### src/rtl/pwm_timer_pkg.sv
// Shared definitions for the timer/PWM counter path.
//   CNT_W_DEF  default width of counter, divisor and period
//   state_e    main counter sequencing states
//   EN/CONT/CNT_RST  bit positions of the related fields in the control register
package pwm_timer_pkg;

  localparam int CNT_W_DEF = 16;

  typedef enum logic [1:0] {
    IDLE = 2'd0,
    RUN  = 2'd1,
    DONE = 2'd2
  } state_e;

  localparam int EN      = 2;
  localparam int CONT    = 3;
  localparam int CNT_RST = 7;

endpackage

### src/rtl/clk_prescaler.sv
// Programmable prescaler for the main counter.
//   clk           counter clock
//   rst_n         asynchronous active-low reset
//   run           count enable for this cycle
//   clr           synchronous clear of the divide count and tick
//   divisor_sync  registered divide value, 0 behaves as 1
//   strobe        terminal-count strobe for this cycle (drives the counter update)
//   tick          registered copy of strobe, high in the cycle the counter shows its new value
module clk_prescaler #(
  parameter int CNT_W = 16
) (
  input  logic             clk,
  input  logic             rst_n,
  input  logic             run,
  input  logic             clr,
  input  logic [CNT_W-1:0] divisor_sync,
  output logic             strobe,
  output logic             tick
);

  logic [CNT_W-1:0] div_eff;
  logic [CNT_W-1:0] div_cnt_d, div_cnt_q;
  logic             tick_d, tick_q;

  always_comb begin
    div_eff = (divisor_sync == '0) ? CNT_W'(1) : divisor_sync;
    // >= rather than == so a divisor shrunk below the running count terminates at once
    strobe  = run && !clr && (div_cnt_q >= (div_eff - CNT_W'(1)));
    div_cnt_d = div_cnt_q;
    if (clr || strobe) begin
      div_cnt_d = '0;
    end else if (run) begin
      div_cnt_d = div_cnt_q + CNT_W'(1);
    end
    tick_d = strobe;
  end

  always_ff @(posedge clk or negedge rst_n) begin
    if (!rst_n) begin
      div_cnt_q <= '0;
      tick_q    <= 1'b0;
    end else begin
      div_cnt_q <= div_cnt_d;
      tick_q    <= tick_d;
    end
  end

  assign tick = tick_q;

endmodule

### src/rtl/main_counter.sv
// Shared main counter feeding the timer compare stage.
//   chosen_clk  counter clock
//   rst         asynchronous active-low reset
//   counter_en  counting enable
//   cont        1 = continuous (wrap), 0 = one-shot (stop at period)
//   cnt_rst     level-sensitive synchronous clear request
//   divisor     prescaler divide value
//   period_reg  terminal count
//   counter     main counter value
//   tick        one-cycle prescaler strobe
//   wrap        one-cycle pulse when the counter returns to 0
//   done        sticky one-shot completion flag
//
// state | meaning
// IDLE  | paused, counter and prescaler hold
// RUN   | prescaler running, counter advances on each tick
// DONE  | one-shot finished, counter frozen
module main_counter
  import pwm_timer_pkg::*;
#(
  parameter int CNT_W = CNT_W_DEF
) (
  input  logic             chosen_clk,
  input  logic             rst,
  input  logic             counter_en,
  input  logic             cont,
  input  logic             cnt_rst,
  input  logic [CNT_W-1:0] divisor,
  input  logic [CNT_W-1:0] period_reg,
  output logic [CNT_W-1:0] counter,
  output logic             tick,
  output logic             wrap,
  output logic             done
);

  logic             en_sync_d, en_sync_q;
  logic             cont_sync_d, cont_sync_q;
  logic             cnt_rst_sync_d, cnt_rst_sync_q;
  logic [CNT_W-1:0] divisor_sync_d, divisor_sync_q;
  logic [CNT_W-1:0] period_sync_d, period_sync_q;
  state_e           state_d, state_q;
  logic [CNT_W-1:0] counter_d, counter_q;
  logic             wrap_d, wrap_q;
  logic             done_d, done_q;
  logic             run;
  logic             strobe;

  // Counting starts in the same cycle IDLE sees the enable, so the first
  // increment lands one cycle after the enable is registered.
  assign run = en_sync_q && !cnt_rst_sync_q && ((state_q == IDLE) || (state_q == RUN));

  clk_prescaler #(.CNT_W(CNT_W)) u_prescaler (
    .clk          (chosen_clk),
    .rst_n        (rst),
    .run          (run),
    .clr          (cnt_rst_sync_q),
    .divisor_sync (divisor_sync_q),
    .strobe       (strobe),
    .tick         (tick)
  );

  always_comb begin
    en_sync_d      = counter_en;
    cont_sync_d    = cont;
    cnt_rst_sync_d = cnt_rst;
    divisor_sync_d = divisor;
    period_sync_d  = period_reg;

    state_d   = state_q;
    counter_d = counter_q;
    wrap_d    = 1'b0;
    done_d    = done_q;

    if (cnt_rst_sync_q) begin
      counter_d = '0;
      done_d    = 1'b0;
      state_d   = en_sync_q ? RUN : IDLE;
    end else begin
      case (state_q)
        IDLE:    if (en_sync_q) state_d = RUN;
        RUN:     if (!en_sync_q) state_d = IDLE;
        DONE: begin
          if (!en_sync_q)      state_d = IDLE;
          else if (cont_sync_q) state_d = RUN;
        end
        default: state_d = IDLE;
      endcase

      if (strobe) begin
        if (counter_q < period_sync_q) begin
          counter_d = counter_q + CNT_W'(1);
        end else if (cont_sync_q) begin
          counter_d = '0;
          wrap_d    = 1'b1;
        end else begin
          done_d  = 1'b1;
          state_d = DONE;
        end
      end
    end
  end

  always_ff @(posedge chosen_clk or negedge rst) begin
    if (!rst) begin
      en_sync_q      <= 1'b0;
      cont_sync_q    <= 1'b0;
      cnt_rst_sync_q <= 1'b0;
      divisor_sync_q <= '0;
      period_sync_q  <= '0;
      state_q        <= IDLE;
      counter_q      <= '0;
      wrap_q         <= 1'b0;
      done_q         <= 1'b0;
    end else begin
      en_sync_q      <= en_sync_d;
      cont_sync_q    <= cont_sync_d;
      cnt_rst_sync_q <= cnt_rst_sync_d;
      divisor_sync_q <= divisor_sync_d;
      period_sync_q  <= period_sync_d;
      state_q        <= state_d;
      counter_q      <= counter_d;
      wrap_q         <= wrap_d;
      done_q         <= done_d;
    end
  end

  assign counter = counter_q;
  assign wrap    = wrap_q;
  assign done    = done_q;

endmodule

### config.mk
export PLATFORM = asap7
export DESIGN_NAME = main_counter
export DESIGN_NICKNAME = d
export VERILOG_FILES = /design/src/rtl/pwm_timer_pkg.sv /design/src/rtl/clk_prescaler.sv /design/src/rtl/main_counter.sv
export SDC_FILE = /design/constraint.sdc
export NUM_CORES = 1
export LEC_CHECK = 0
export BUFFER_PORTS_ARGS = -buffer_cell BUFx2_ASAP7_75t_R
export CAP_MARGIN = 20
export CORE_ASPECT_RATIO = 0.7
export CORE_UTILIZATION = 32
export CORNER = TC
export DETAILED_ROUTE_END_ITERATION = 8
export PLACE_DENSITY = 0.63
export SYNTH_ARGS = -nofsm -noshare
export SYNTH_HDL_FRONTEND = slang
export SYNTH_SLANG_ARGS = --single-unit
### constraint.sdc
# times in ps, capacitances in fF
create_clock -name chosen_clk -period 405 [get_ports chosen_clk]
set_input_delay 81 -clock chosen_clk [delete_from_list [all_inputs] [get_ports chosen_clk]]
set_output_delay 81 -clock chosen_clk [all_outputs]
set_load 10 [all_outputs]
# Word-level counts from Yosys, hierarchy flattened
# Cells that the tools add are included.
[totals]
regBits = 72
in_bits = 37
output_inout_bits = 19
wordCells = 59
[classes]
add_sub_neg = 3
magnitude_cmp = 2
n_eq_ne = 4
muxes = 25
reduce_logical = 14
[ops]
columns = ["cell", "count"]
rows = [
  ["$mux W16", 7],
  ["$add A16 B1 Y16 const B", 2],
  ["$ge A16 B16 Y1", 1],
  ["$logic_not A16 Y1", 1],
  ["$lt A16 B16 Y1", 1],
  ["$mux W2", 8],
  ["$sub A16 B1 Y16 const B", 1],
  ["$mux W1", 9],
  ["$pmux W2 S3", 1],
  ["$logic_and A1 B1 Y1", 4],
  ["$reduce_bool A2 Y1", 2],
  ["$reduce_and A3 Y1", 1],
  ["$reduce_bool A3 Y1", 1],
  ["$eq A2 B1 Y1 const B", 1],
  ["$eq A2 B2 Y1 const B", 1],
  ["$logic_not A2 Y1", 1],
  ["$logic_or A1 B1 Y1", 2],
  ["$ne A2 B1 Y1 const B", 1],
  ["$ne A2 B2 Y1 const B", 1],
  ["$reduce_and A2 Y1", 1],
  ["$logic_not A1 Y1", 1],
]

# Depth between registers and ports, before layout
# Gate-level depths: netlist of run 1.
[depth]
word_depth = 7
mapped_depth = 13
depth_no_buf = 9

# Cells and area by module
# From an unflattened synthesis of run 1, not the netlist that was laid out.
[hier_totals]
hier_cells = 450
hier_area_um2 = 64.531
[modules_own_cells]
columns = ["module", "n_inst", "cells_each", "area_each_um2", "seq_area_each_um2"]
rows = [
  ["main_counter", 1, 212, 35.167, 20.849],
  ["clk_prescaler", 1, 238, 29.364, 6.444],
]

# Worst setup path before layout of run 1
# OpenSTA, ideal clock, no wires.
[synth_timing]
kind = "register to register"
start = "reg divisor_sync_q[2]"
end = "reg counter_q[3] (netlist: counter[3])"
setup_time_ps = 19.0
arrival_time_ps = 404.3
required_ps = 386.0
slack_ps = -18.2
path_stages_with_launch = 12
n_path_buf = 2
synth_period_minus_slack_ps = 423.2
cell_sequence = "DFFASRHQNx1 AND5x1 AND4x2 AOI211x1 OR3x1 AOI221x1 AND3x2 AND2x2 OA211x2 BUFx6f BUFx12f AO211x2"
[synth_between]
elab_chain_len = 7
[synth_rtl]
columns = ["element", "line_no", "rtl"]
rows = [
  ["start: declaration", "main_counter.sv:39", "logic [CNT_W-1:0] divisor_sync_d, divisor_sync_q;"],
  ["start signal: assignment", "main_counter.sv:118", "divisor_sync_q <= divisor_sync_d;"],
  ["$logic_not A16 Y1", "clk_prescaler.sv:26", "div_eff = (divisor_sync == '0) ? CNT_W'(1) : divisor_sync;"],
  ["$mux W16 (*)", "clk_prescaler.sv:26", ""],
  ["$sub A16 B1 Y16 (*)", "clk_prescaler.sv:28", "strobe = run && !clr && (div_cnt_q >= (div_eff - CNT_W'(1)));"],
  ["$ge A16 B16 Y1 (*)", "clk_prescaler.sv:28", ""],
  ["$logic_and A1 B1 Y1 (*)", "clk_prescaler.sv:28", ""],
  ["$reduce_bool A2 Y1 (no line) (*)", "n/a", ""],
  ["$reduce_and A2 Y1 (no line) (*)", "n/a", ""],
  ["end signal: assignment", "main_counter.sv:121", "counter_q <= counter_d;"],
  ["end: declaration", "main_counter.sv:42", "logic [CNT_W-1:0] counter_d, counter_q;"],
]
# Mark *: on every way between the ends. The rest lies on a longest branch, timed or not.
# A chain may end at the register's enable or synchronous reset.

# Final worst setup path of run 1
[layout_timing]
start = "reg divisor_sync_q[4]"
end = "reg counter_q[1] (netlist: counter[1])"
# Same word-level chain as after synthesis.

==> run metrics, run 1 <==
status complete, but fails checks; failing checks setup timing; Chip Width around 19 um; Power Dens Cells approximately 4300 nW/um2; CP required between 400 and 500 ps; syn avg cell area about 0.15 um2; Final Non-Filler Cells between 700 and 800; CTS buffer count 9; initial core utilization 32.6%; IO Port Bufs 55; Root Buffer BUFx4; Post-Synthesis Cells approximately 450; final period utilization 104%; maximum VDD drop approximately 1.5 mV; most frequent cells in the layout 72 x DFFASRHQNx1, 72 x TIEHIx1, 58 x BUFx2, 58 x BUFx3, 50 x INVx1; Die Area 269 um2; Residual DRC 0; Netlist cell types between 40 and 50; Worst setup SP type flop; Placed Instance Area ~80 um2; Final Slew Violations 0; Clock Skew 4.34 ps; Overall Power roughly 0.00035 W; htree depth 3; CTS tree built; drt via density 7.19; Tightest Hold Check Type in2reg; post-route setup slack -17.6 ps; maxcap violations 0; first-pass GRT wire length 2360 um; synth top area cells DFFASRHQNx1 41%, AND4x1 4.0%, AND2x2 3.6%, AO211x2 3.5%, AO21x1 3.4%; Pre-Repair DR Iteration Count 4; register area share after synthesis 41.2%; Tmin final ~420 ps; Setup-failing EPs final 15; flops & latches, synth about 70; Die Ht ~14 um; placed instance count around 700; critical path type reg2reg; Initial DRC Count 113; maximum root-to-sink buffer count 2; CP Max Fanout 5; crit path DAT about 470 ps; layout net count approximately 670; pin count of the biggest net entering global routing between 40 and 50; layout overhead on the synthesized area 24.4%; Lkg Pwr around 66 nW; gr ovfl total 0; Synth area leader DFFASRHQNx1; top cell type's share of synthesized area roughly two fifths; synthesized area 66.2 um2; Antenna Cells 0; RSZ-0062 raised after global routing true; I/O pins 56; layout cell share with drive strength beyond 1 about 40%; Finished Cell Area roughly 80 um2; vias in the first global route about 4700; Worst Tran Pin Value between 150 and 200 ps; GRT Total Usage ~6.8%; main flop type after synthesis DFFASRHQNx1; Slew headroom between 40% and 50%; Worst-path clk slew approximately 23 ps; FMAX between 2000 and 2500 MHz; Core ar. between 200 and 250 um2; # clock sinks 72; CP Capture Type flop; number of cell rows 44; ys async rst share between 90% and 100%; WL/cell a little over 2 um; clock latency at the later pin of the worst-skew pair ~65 ps; routed wire length between 1000 and 1500 um; DRT antenna net count 0; yosys synthesis warning count 1; GP Congestion between 0.5 and 0.6; final-report hold violation count 0; detailed placer's ending HPWL around 1100 um; via count between 5000 and 6000
## cell type report
| class | instances | area, um2 |
|---|---|---|
| Multi-Input combinational cell | 306 | 35.4 |
| Inverter | 50 | 2.19 |
| Clock inverter | 1 | 0.0875 |
| Clock buffer | 15 | 1.72 |
| Timing Repair Buffer | 119 | 9.96 |
| Fill cell | 990 | 121 |
| Tap cell | 88 | 2.57 |
| Sequential cell | 72 | 27.3 |
| Tie cell | 72 | 3.15 |
## power breakdown
group / total [W] / internal (W) / switching, W / leakage [nW]
Sequential: 0.000150 / 0.000145 / 0.00000482 / 11.6
Combinational: 0.0000509 / 0.0000226 / 0.0000283 / 52.0
Clock: 0.000150 / 0.0000769 / 0.0000730 / 2.23
## kinds of logic (layout without fill, tap and decap cells)
kind of cell | Yosys count | count (layout) | synth area share (%)
xor+xnor | 19 | 19 | 4.60
fa+ha+maj | 4 | 4 | 0.793
other cells | 1 | 72 | 0.0661
simple gates | 169 | 169 | 24.3
buf+inv | 69 | 185 | 6.30
compound gates | 114 | 114 | 22.7
flops | 72 | 72 | 41.2
## metrics by stage
step	hold WS [ps]	setup WS [ps]	setup TNS, ps	util (%)
after floorplan	59.8	-11.1	-142	-
after global placement	67.6	-12.5	-127	39.2
after detailed placement	69.9	-20.2	-229	39.2
after CTS	12.8	-15.1	-150	40.4
after global routing	8.80	-25.6	-364	40.5
final	14.4	-17.6	-190	40.5
## synth_stat cells (3+ instances only)
library cell,n
DFFASRHQNx1,72
INVx1,50
AND2x2,27
AND4x1,26
AO21x1,26
NAND2x1,24
AND3x1,22
OR3x1,19
AO32x1,15
NOR2x1,14
XNOR2x2,13
AO211x2,10
OAI21x1,10
OA21x2,9
OR2x2,9
BUFx2,8
OR4x1,8
AND5x1,7
OA211x2,7
AOI211x1,6
XOR2x2,6
BUFx3,5
AOI21x1,4
BUFx6f,4
MAJx2,4
OAI22x1,4
OR5x1,4
AO21x2,3
AO221x1,3
AO22x2,3
AO31x2,3
NAND3x1,3
## final timing paths
path | start | to | slack (ps) | cells past startpoint
max | divisor_sync_q[4]$_DFF_PN0_ | counter[1]$_DFFE_PN0P_ | -18 | 10
min | period_reg[12] | period_sync_q[12]$_DFF_PN0_ | 14 | 1
max reg2reg | divisor_sync_q[4]$_DFF_PN0_ | counter[1]$_DFFE_PN0P_ | -18 | 10
min reg2reg | done$_DFFE_PN0P_ | done$_DFFE_PN0P_ | 69 | 2
max in group asynchronous | rst | u_prescaler.div_cnt_q[10]$_DFFE_PN0P_ | 261 | 2
min in group asynchronous | rst | state_q[0]$_DFF_PN0_ | 41 | 1
## registers in the layout (all words and copies together), names as in the netlist
signal,cells
wrap,1
u_prescaler.div_cnt_q,16
u_prescaler.tick,1
period_sync_q,16
cont_sync_q,1
divisor_sync_q,16
cnt_rst_sync_q,1
en_sync_q,1
state_q,2
done,1
counter,16
## metal layers
| metal | vias to the layer above | GRT usage, % | part of all wire [%] | routed length [um] |
|---|---|---|---|---|
| M1 | 1927 | - | - | - |
| M2 | 2897 | 17.0 | 43 | 632 |
| M3 | 326 | 12.8 | 46 | 678 |
| M4 | 46 | 2.43 | 9.0 | 132 |
| M5 | 0 | 1.16 | 1.8 | 26 |
| M6 | 0 | 0 | 0 | 0 |
| M7 | - | 0 | 0 | 0 |
## worst max-delay path: stages, from the launching register on
cell and delay (ps):
DFFASRHQNx1 75, AND5x2 54, AND4x2 47, AOI211x1 20
OR3x1 34, AOI221x1 23, AND3x2 36, AO21x1 22
OA211x2 37, BUFx3 23, AO221x2 31
## what timing repair did
action	4_1_cts	5_1_grt
hold buffers	0	0
setup buffers	2	1
pin swaps	17	14
cloned	1	0
gates resized for setup	11	2
setup endpoints to repair	26	34
(Power assumes the default switching activity.)
==> inputs of run 2 (changes only) <==
--- a/config.mk
+++ b/config.mk
@@ -10,6 +10,7 @@
 export CORE_ASPECT_RATIO = 0.7
 export CORE_UTILIZATION = 32
 export CORNER = TC
+export CTS_BUF_LIST = BUFx4_ASAP7_75t_R
 export DETAILED_ROUTE_END_ITERATION = 8
 export PLACE_DENSITY = 0.63
 export SYNTH_ARGS = -nofsm -noshare
==> run metrics, run 2 (synthesis gave the netlist of run 1 again) <==
final-layout fill cell count 995 (+0.51%); critical path type reg2reg; Clock Skew 5.19 ps (+0.849 ps); layout overhead on the synthesized area 24.1%; vias in the first global route 4738 (+0.66%); Overall Power 0.000331 W (-5.7%); Pre-Repair DR Iteration Count 4 (unchanged); GRT Total Usage 6.85% (+0.013 points); IO Port Bufs 55 (unchanged); post-route setup slack -16.7 ps (+0.882 ps); Residual DRC 0 (unchanged); maximum root-to-sink buffer count 2 (unchanged); Initial DRC Count 89 (-21%); initial core utilization 32.6% (unchanged); CP Capture Type flop; Tmin final 422 ps (-0.882 ps); CTS buffer count 9 (unchanged); routed length on M4 124 um (-6.1%); Worst Tran Pin Value 174 ps (-1.24 ps); layout net count 669 (+0.30%); placed instance count 703 (unchanged); I/O pins 56 (unchanged); clock latency at the later pin of the worst-skew pair 66 ps (about the same); Tightest Hold Check Type in2reg; htree depth 3 (unchanged); maxcap violations 0 (unchanged); layout cell share with drive strength beyond 1 39.2% (about the same); Die Ht 14.0 um (unchanged); Antenna Cells 0 (unchanged); failing checks setup timing; status complete, but fails checks; maximum VDD drop 1.24 mV (-15%); crit path DAT 469 ps (about the same); Setup-failing EPs final 15 (unchanged); Core ar. 203 um2 (unchanged); DR WL M3 684 um (+0.88%); final-report hold violation count 0 (unchanged); # clock sinks 72 (unchanged); DRT antenna net count 0 (unchanged); detailed placer's ending HPWL 1110 um (unchanged); Worst-path clk slew 25 ps (+2 ps); number of cell rows 44 (unchanged); dpl ws -20.2 ps (unchanged); CTS tree built; routed wire length 1470 um (unchanged); Slew headroom 45.6% (+0.39 points); Final Slew Violations 0 (unchanged); pin count of the biggest net entering global routing 43 (unchanged); Worst setup SP type flop; first-pass GRT wire length 2370 um (+0.17%); CP required 452 ps (about the same); Power Dens Cells 4030 nW/um2 (-5.5%); Lkg Pwr 65.5 nW (-0.47%); Final Non-Filler Cells 725 (+0.28%); FMAX 2370 MHz (+0.21%); DRT M2 WL 630 um (-0.32%); Root Buffer BUFx4; gr ovfl total 0 (unchanged); # hold bufs at CTS 0 (unchanged); most frequent cells in the layout 72 x DFFASRHQNx1, 72 x TIEHIx1, 60 x BUFx3; via count 5163 (-0.64%); drt via density 7.12 (-0.91%); final period utilization 104% (-0.22 points); CP Max Fanout 5 (unchanged); RSZ-0062 raised after global routing true; GP Congestion 0.552 (unchanged); Chip Width 19.2 um (unchanged); Die Area 269 um2 (unchanged); WL/cell 2.03 um (-0.28%)
run 2: per-stage QoR:
| stage | util, % | hold WS (ps) | instance area, um2 | TNS [ps] |
|---|---|---|---|---|
| floorplan | - | 59.8 | 69.6 | -142 |
| global placement | 39.2 | 67.6 | 79.6 | -127 |
| detailed placement | 39.2 | 69.9 | 79.6 | -229 |
| CTS | 40.3 | 12.3 | 82.0 | -149 |
| global route | 40.4 | 8.58 | 82.2 | -372 |
| finish | 40.4 | 13.0 | 82.2 | -182 |
run 2: power by group:
| part | leakage [nW] | internal, W | switching (W) |
|---|---|---|---|
| logic | 52.3 | 0.0000229 | 0.0000283 |
| clock network | 1.69 | 0.0000558 | 0.0000737 |
| registers | 11.6 | 0.000145 | 0.00000480 |
| total | 65.5 | 0.000224 | 0.000107 |
run 2: final cells by class:
| cell class | count | area (um2) | share of cell area, % |
|---|---|---|---|
| clock buffer | 12 | 1.22 | 1.49 |
| clock inverter | 4 | 0.262 | 0.319 |
| inverter | 50 | 2.19 | 2.66 |
| multi-input combinational | 306 | 35.4 | 43.0 |
| sequential | 72 | 27.3 | 33.2 |
| tap | 88 | 2.57 | 3.12 |
| tie | 72 | 3.15 | 3.83 |
| timing repair buffer | 121 | 10.1 | 12.3 |
run 2: what timing repair did:
item,4_1_cts,5_1_grt
endpoints found under the setup margin,24,34
pin swaps,17,14
cloned,1,0
setup buffers,3,2
gates resized for setup,11,1
run 2: worst paths after layout:
kind                            cells after the start                         end                         from  slack (ps)
worst min register to register                      1        state_q[0]$_DFF_PN0_          en_sync_q$_DFF_PN0_          69
max in group asynchronous                           2  period_sync_q[0]$_DFF_PN0_                          rst         260
min in group asynchronous                           1        state_q[0]$_DFF_PN0_                          rst          39
worst min-delay path                                1    cnt_rst_sync_q$_DFF_PN0_                      cnt_rst          13
worst max register to register                     10      counter[1]$_DFFE_PN0P_  divisor_sync_q[2]$_DFF_PN0_         -17
worst max-delay path                               10      counter[1]$_DFFE_PN0P_  divisor_sync_q[2]$_DFF_PN0_         -17
run 2: critical path, cell delays in order (launching register included):
cell and delay, ps:
DFFASRHQNx1 75, AND5x2 53, AND4x2 47, AOI211x1 20
OR3x1 34, AOI221x1 23, AND3x2 36, AO21x1 22
OA211x2 37, BUFx3 23, AO221x2 30
run 2: routing by layer:
metal | up-vias | part of all wire (%) | GRT usage (%)
M1 | 1931 | - | -
M2 | 2864 | 43 | 16.9
M3 | 322 | 47 | 12.9
M4 | 46 | 8.4 | 2.03
M5 | 0 | 2.0 | 1.63
M6 | 0 | 0 | 0
M7 | - | 0 | 0
==> inputs of run 3 (changes only) <==
--- a/config.mk
+++ b/config.mk
@@ -7,7 +7,7 @@
 export LEC_CHECK = 0
 export BUFFER_PORTS_ARGS = -buffer_cell BUFx2_ASAP7_75t_R
 export CAP_MARGIN = 20
-export CORE_ASPECT_RATIO = 0.7
+export CORE_ASPECT_RATIO = 1.75
 export CORE_UTILIZATION = 32
 export CORNER = TC
 export CTS_BUF_LIST = BUFx4_ASAP7_75t_R
==> run metrics, run 3 (synthesis gave the netlist of run 1 again) <==
Placed Instance Area 80.6 um2 (+1.2%); WL/cell 1.87 um (-7.9%); post-route setup slack -8.00 ps (+8.74 ps); Clock Skew 4.96 ps (-0.227 ps); Storage cell area 27.3 um2 (unchanged); IO Port Bufs 55 (unchanged); crit path DAT 462 ps (-7 ps); # clock sinks 72 (unchanged); R2R Setup Slk -8 ps (+9 ps); Multi-input gate area 34.9 um2 (-1.3%); clock latency at the later pin of the worst-skew pair 65 ps (about the same); final-layout fill cell count 1047 (+5.2%); vias in the first global route 4894 (+3.3%); RSZ-0062 raised after global routing true; WHS 13.2 ps (+0.171 ps); DRT antenna net count 0 (unchanged); Initial DRC Count 115 (+29%); Die Ht 21.0 um (+50%); layout overhead on the synthesized area 24.6%; critical path's most frequent cell AND4x1; final-report hold violation count 0 (unchanged); FMAX 2420 MHz (+2.1%); final period utilization 102% (-2.2 points); gr ovfl total 0 (unchanged); Critical Path Slowest Stage Cell DFFASRHQNx1; GP Congestion 0.543 (-1.6%); Worst-path clk slew 25 ps (about the same); # hold bufs at CTS 0 (unchanged); via count 4929 (-4.5%); CP Max Fanout 14 (+9); utilization after layout 40.4% (about the same); Setup-failing EPs final 13 (-2); Tmin final 413 ps (-8.74 ps); first-pass GRT wire length 2300 um (-2.8%); Die Area 271 um2 (+0.50%); critical path type reg2reg; Pre-Repair DR Iteration Count 3 (-1); number of cell rows 70 (+59%); CP Capture Type flop; Root Buffer BUFx4; drt via density 6.42 (-9.9%); failing checks setup timing; Worst Tran Pin Value 120 ps (-54.6 ps); CP required 454 ps (+2 ps); CTS buffer count 9 (unchanged); Chip Width 12.9 um (-33%); most frequent cells in the layout 72 x DFFASRHQNx1, 72 x TIEHIx1, 55 x BUFx2; detailed placer's ending HPWL 1170 um (+5.3%); Cell Chain, Critical Path AND5x2, AND4x2, AND4x1, OR3x1, AOI221x1, AO21x2, AOI22x1, BUFx6f, AND4x1, AO211x2; pin count of the biggest net entering global routing 47 (+9.3%); Slew headroom 62.6% (+17 points); GRT Total Usage 6.69% (-0.16 points); Finished Cell Area 82.5 um2 (+0.39%); Final Slew Violations 0 (unchanged); Power Dens Cells 4010 nW/um2 (-0.53%); layout net count 660 (-1.3%); Overall Power 0.000331 W (-0.14%); layout cell share with drive strength beyond 1 37.7% (-1.5 points); Worst setup SP type flop; CP max stage delay 73 ps (-2 ps); maximum root-to-sink buffer count 2 (unchanged); maximum VDD drop 1.67 mV (+35%); Antenna Cells 0 (unchanged); status complete, but fails checks; CTS tree built; Lkg Pwr 64.0 nW (-2.4%); crit-path leading delay family simple AND/OR/NAND/NOR gates; initial core utilization 32.4% (-0.12 points); Core ar. 204 um2 (+0.37%); I/O pins 56 (unchanged); htree depth 3 (unchanged); Residual DRC 0 (unchanged); maxcap violations 0 (unchanged); worst path bufs/invs 1 (unchanged); routed wire length 1430 um (-2.4%); dpl ws -9.54 ps (+10.6 ps); Tightest Hold Check Type in2reg
-- run 3: changes by cell type in the layout (fill, tap and decap cells not counted), moves of 2 or more --
cell,delta
INVx3,+2
AND3x1,+2
BUFx3,-9
NAND2x2,-2
NAND2x1,+2
-- run 3: routing by layer --
metal  GRT usage, %  vias to the layer above  part of all wire, %  routed length, um
M7                0                        -                    0                  0
M3             15.8                      231                   57                819
M4             1.81                       58                  7.0                100
M1                -                     1913                    -                  -
M6                0                        0                    0                  0
M5             2.96                        0                  5.4                 77
M2             11.6                     2727                   30                437
-- run 3: path summary, 6_finish.rpt --
| kind | depth (start not counted) | to | from |
|---|---|---|---|
| max in group asynchronous | 2 | counter[5]$_DFFE_PN0P_ | rst |
| min in group asynchronous | 1 | period_sync_q[4]$_DFF_PN0_ | rst |
| min | 1 | divisor_sync_q[4]$_DFF_PN0_ | divisor[4] |
| max reg2reg | 10 | counter[9]$_DFFE_PN0P_ | divisor_sync_q[1]$_DFF_PN0_ |
| max | 10 | counter[9]$_DFFE_PN0P_ | divisor_sync_q[1]$_DFF_PN0_ |
| min reg2reg | 1 | state_q[0]$_DFF_PN0_ | en_sync_q$_DFF_PN0_ |
-- run 3: timing repair --
action,in CTS,in global routing
resized for setup,5,1
pin swaps,8,1
setup buffers,1,1
cloned,0,1
endpoints found under the setup margin,15,32
-- run 3: final cells by class --
class	instances	share of cell area [%]
clock buffers	11	1.36
repair buffers	112	11.3
well taps	140	4.95
inverters	50	2.67
tie cells	72	3.82
multi-input cells	306	42.3
clock inverters	5	0.477
flip-flops and latches	72	33.1
-- run 3: per-stage QoR --
| stage | std cells | TNS (ps) |
|---|---|---|
| floorplan | 519 | -142 |
| global placement | 749 | -46.1 |
| detailed placement | 749 | -88.0 |
| CTS | 766 | -88.3 |
| global route | 768 | -332 |
| finish | 768 | -74.2 |
-- run 3: where the power goes --
part / internal (W) / switching (W) / leakage, nW
logic: 0.0000214 / 0.0000276 / 50.7
clock network: 0.0000539 / 0.0000776 / 1.75
registers: 0.000145 / 0.00000463 / 11.6
total: 0.000221 / 0.000110 / 64.0
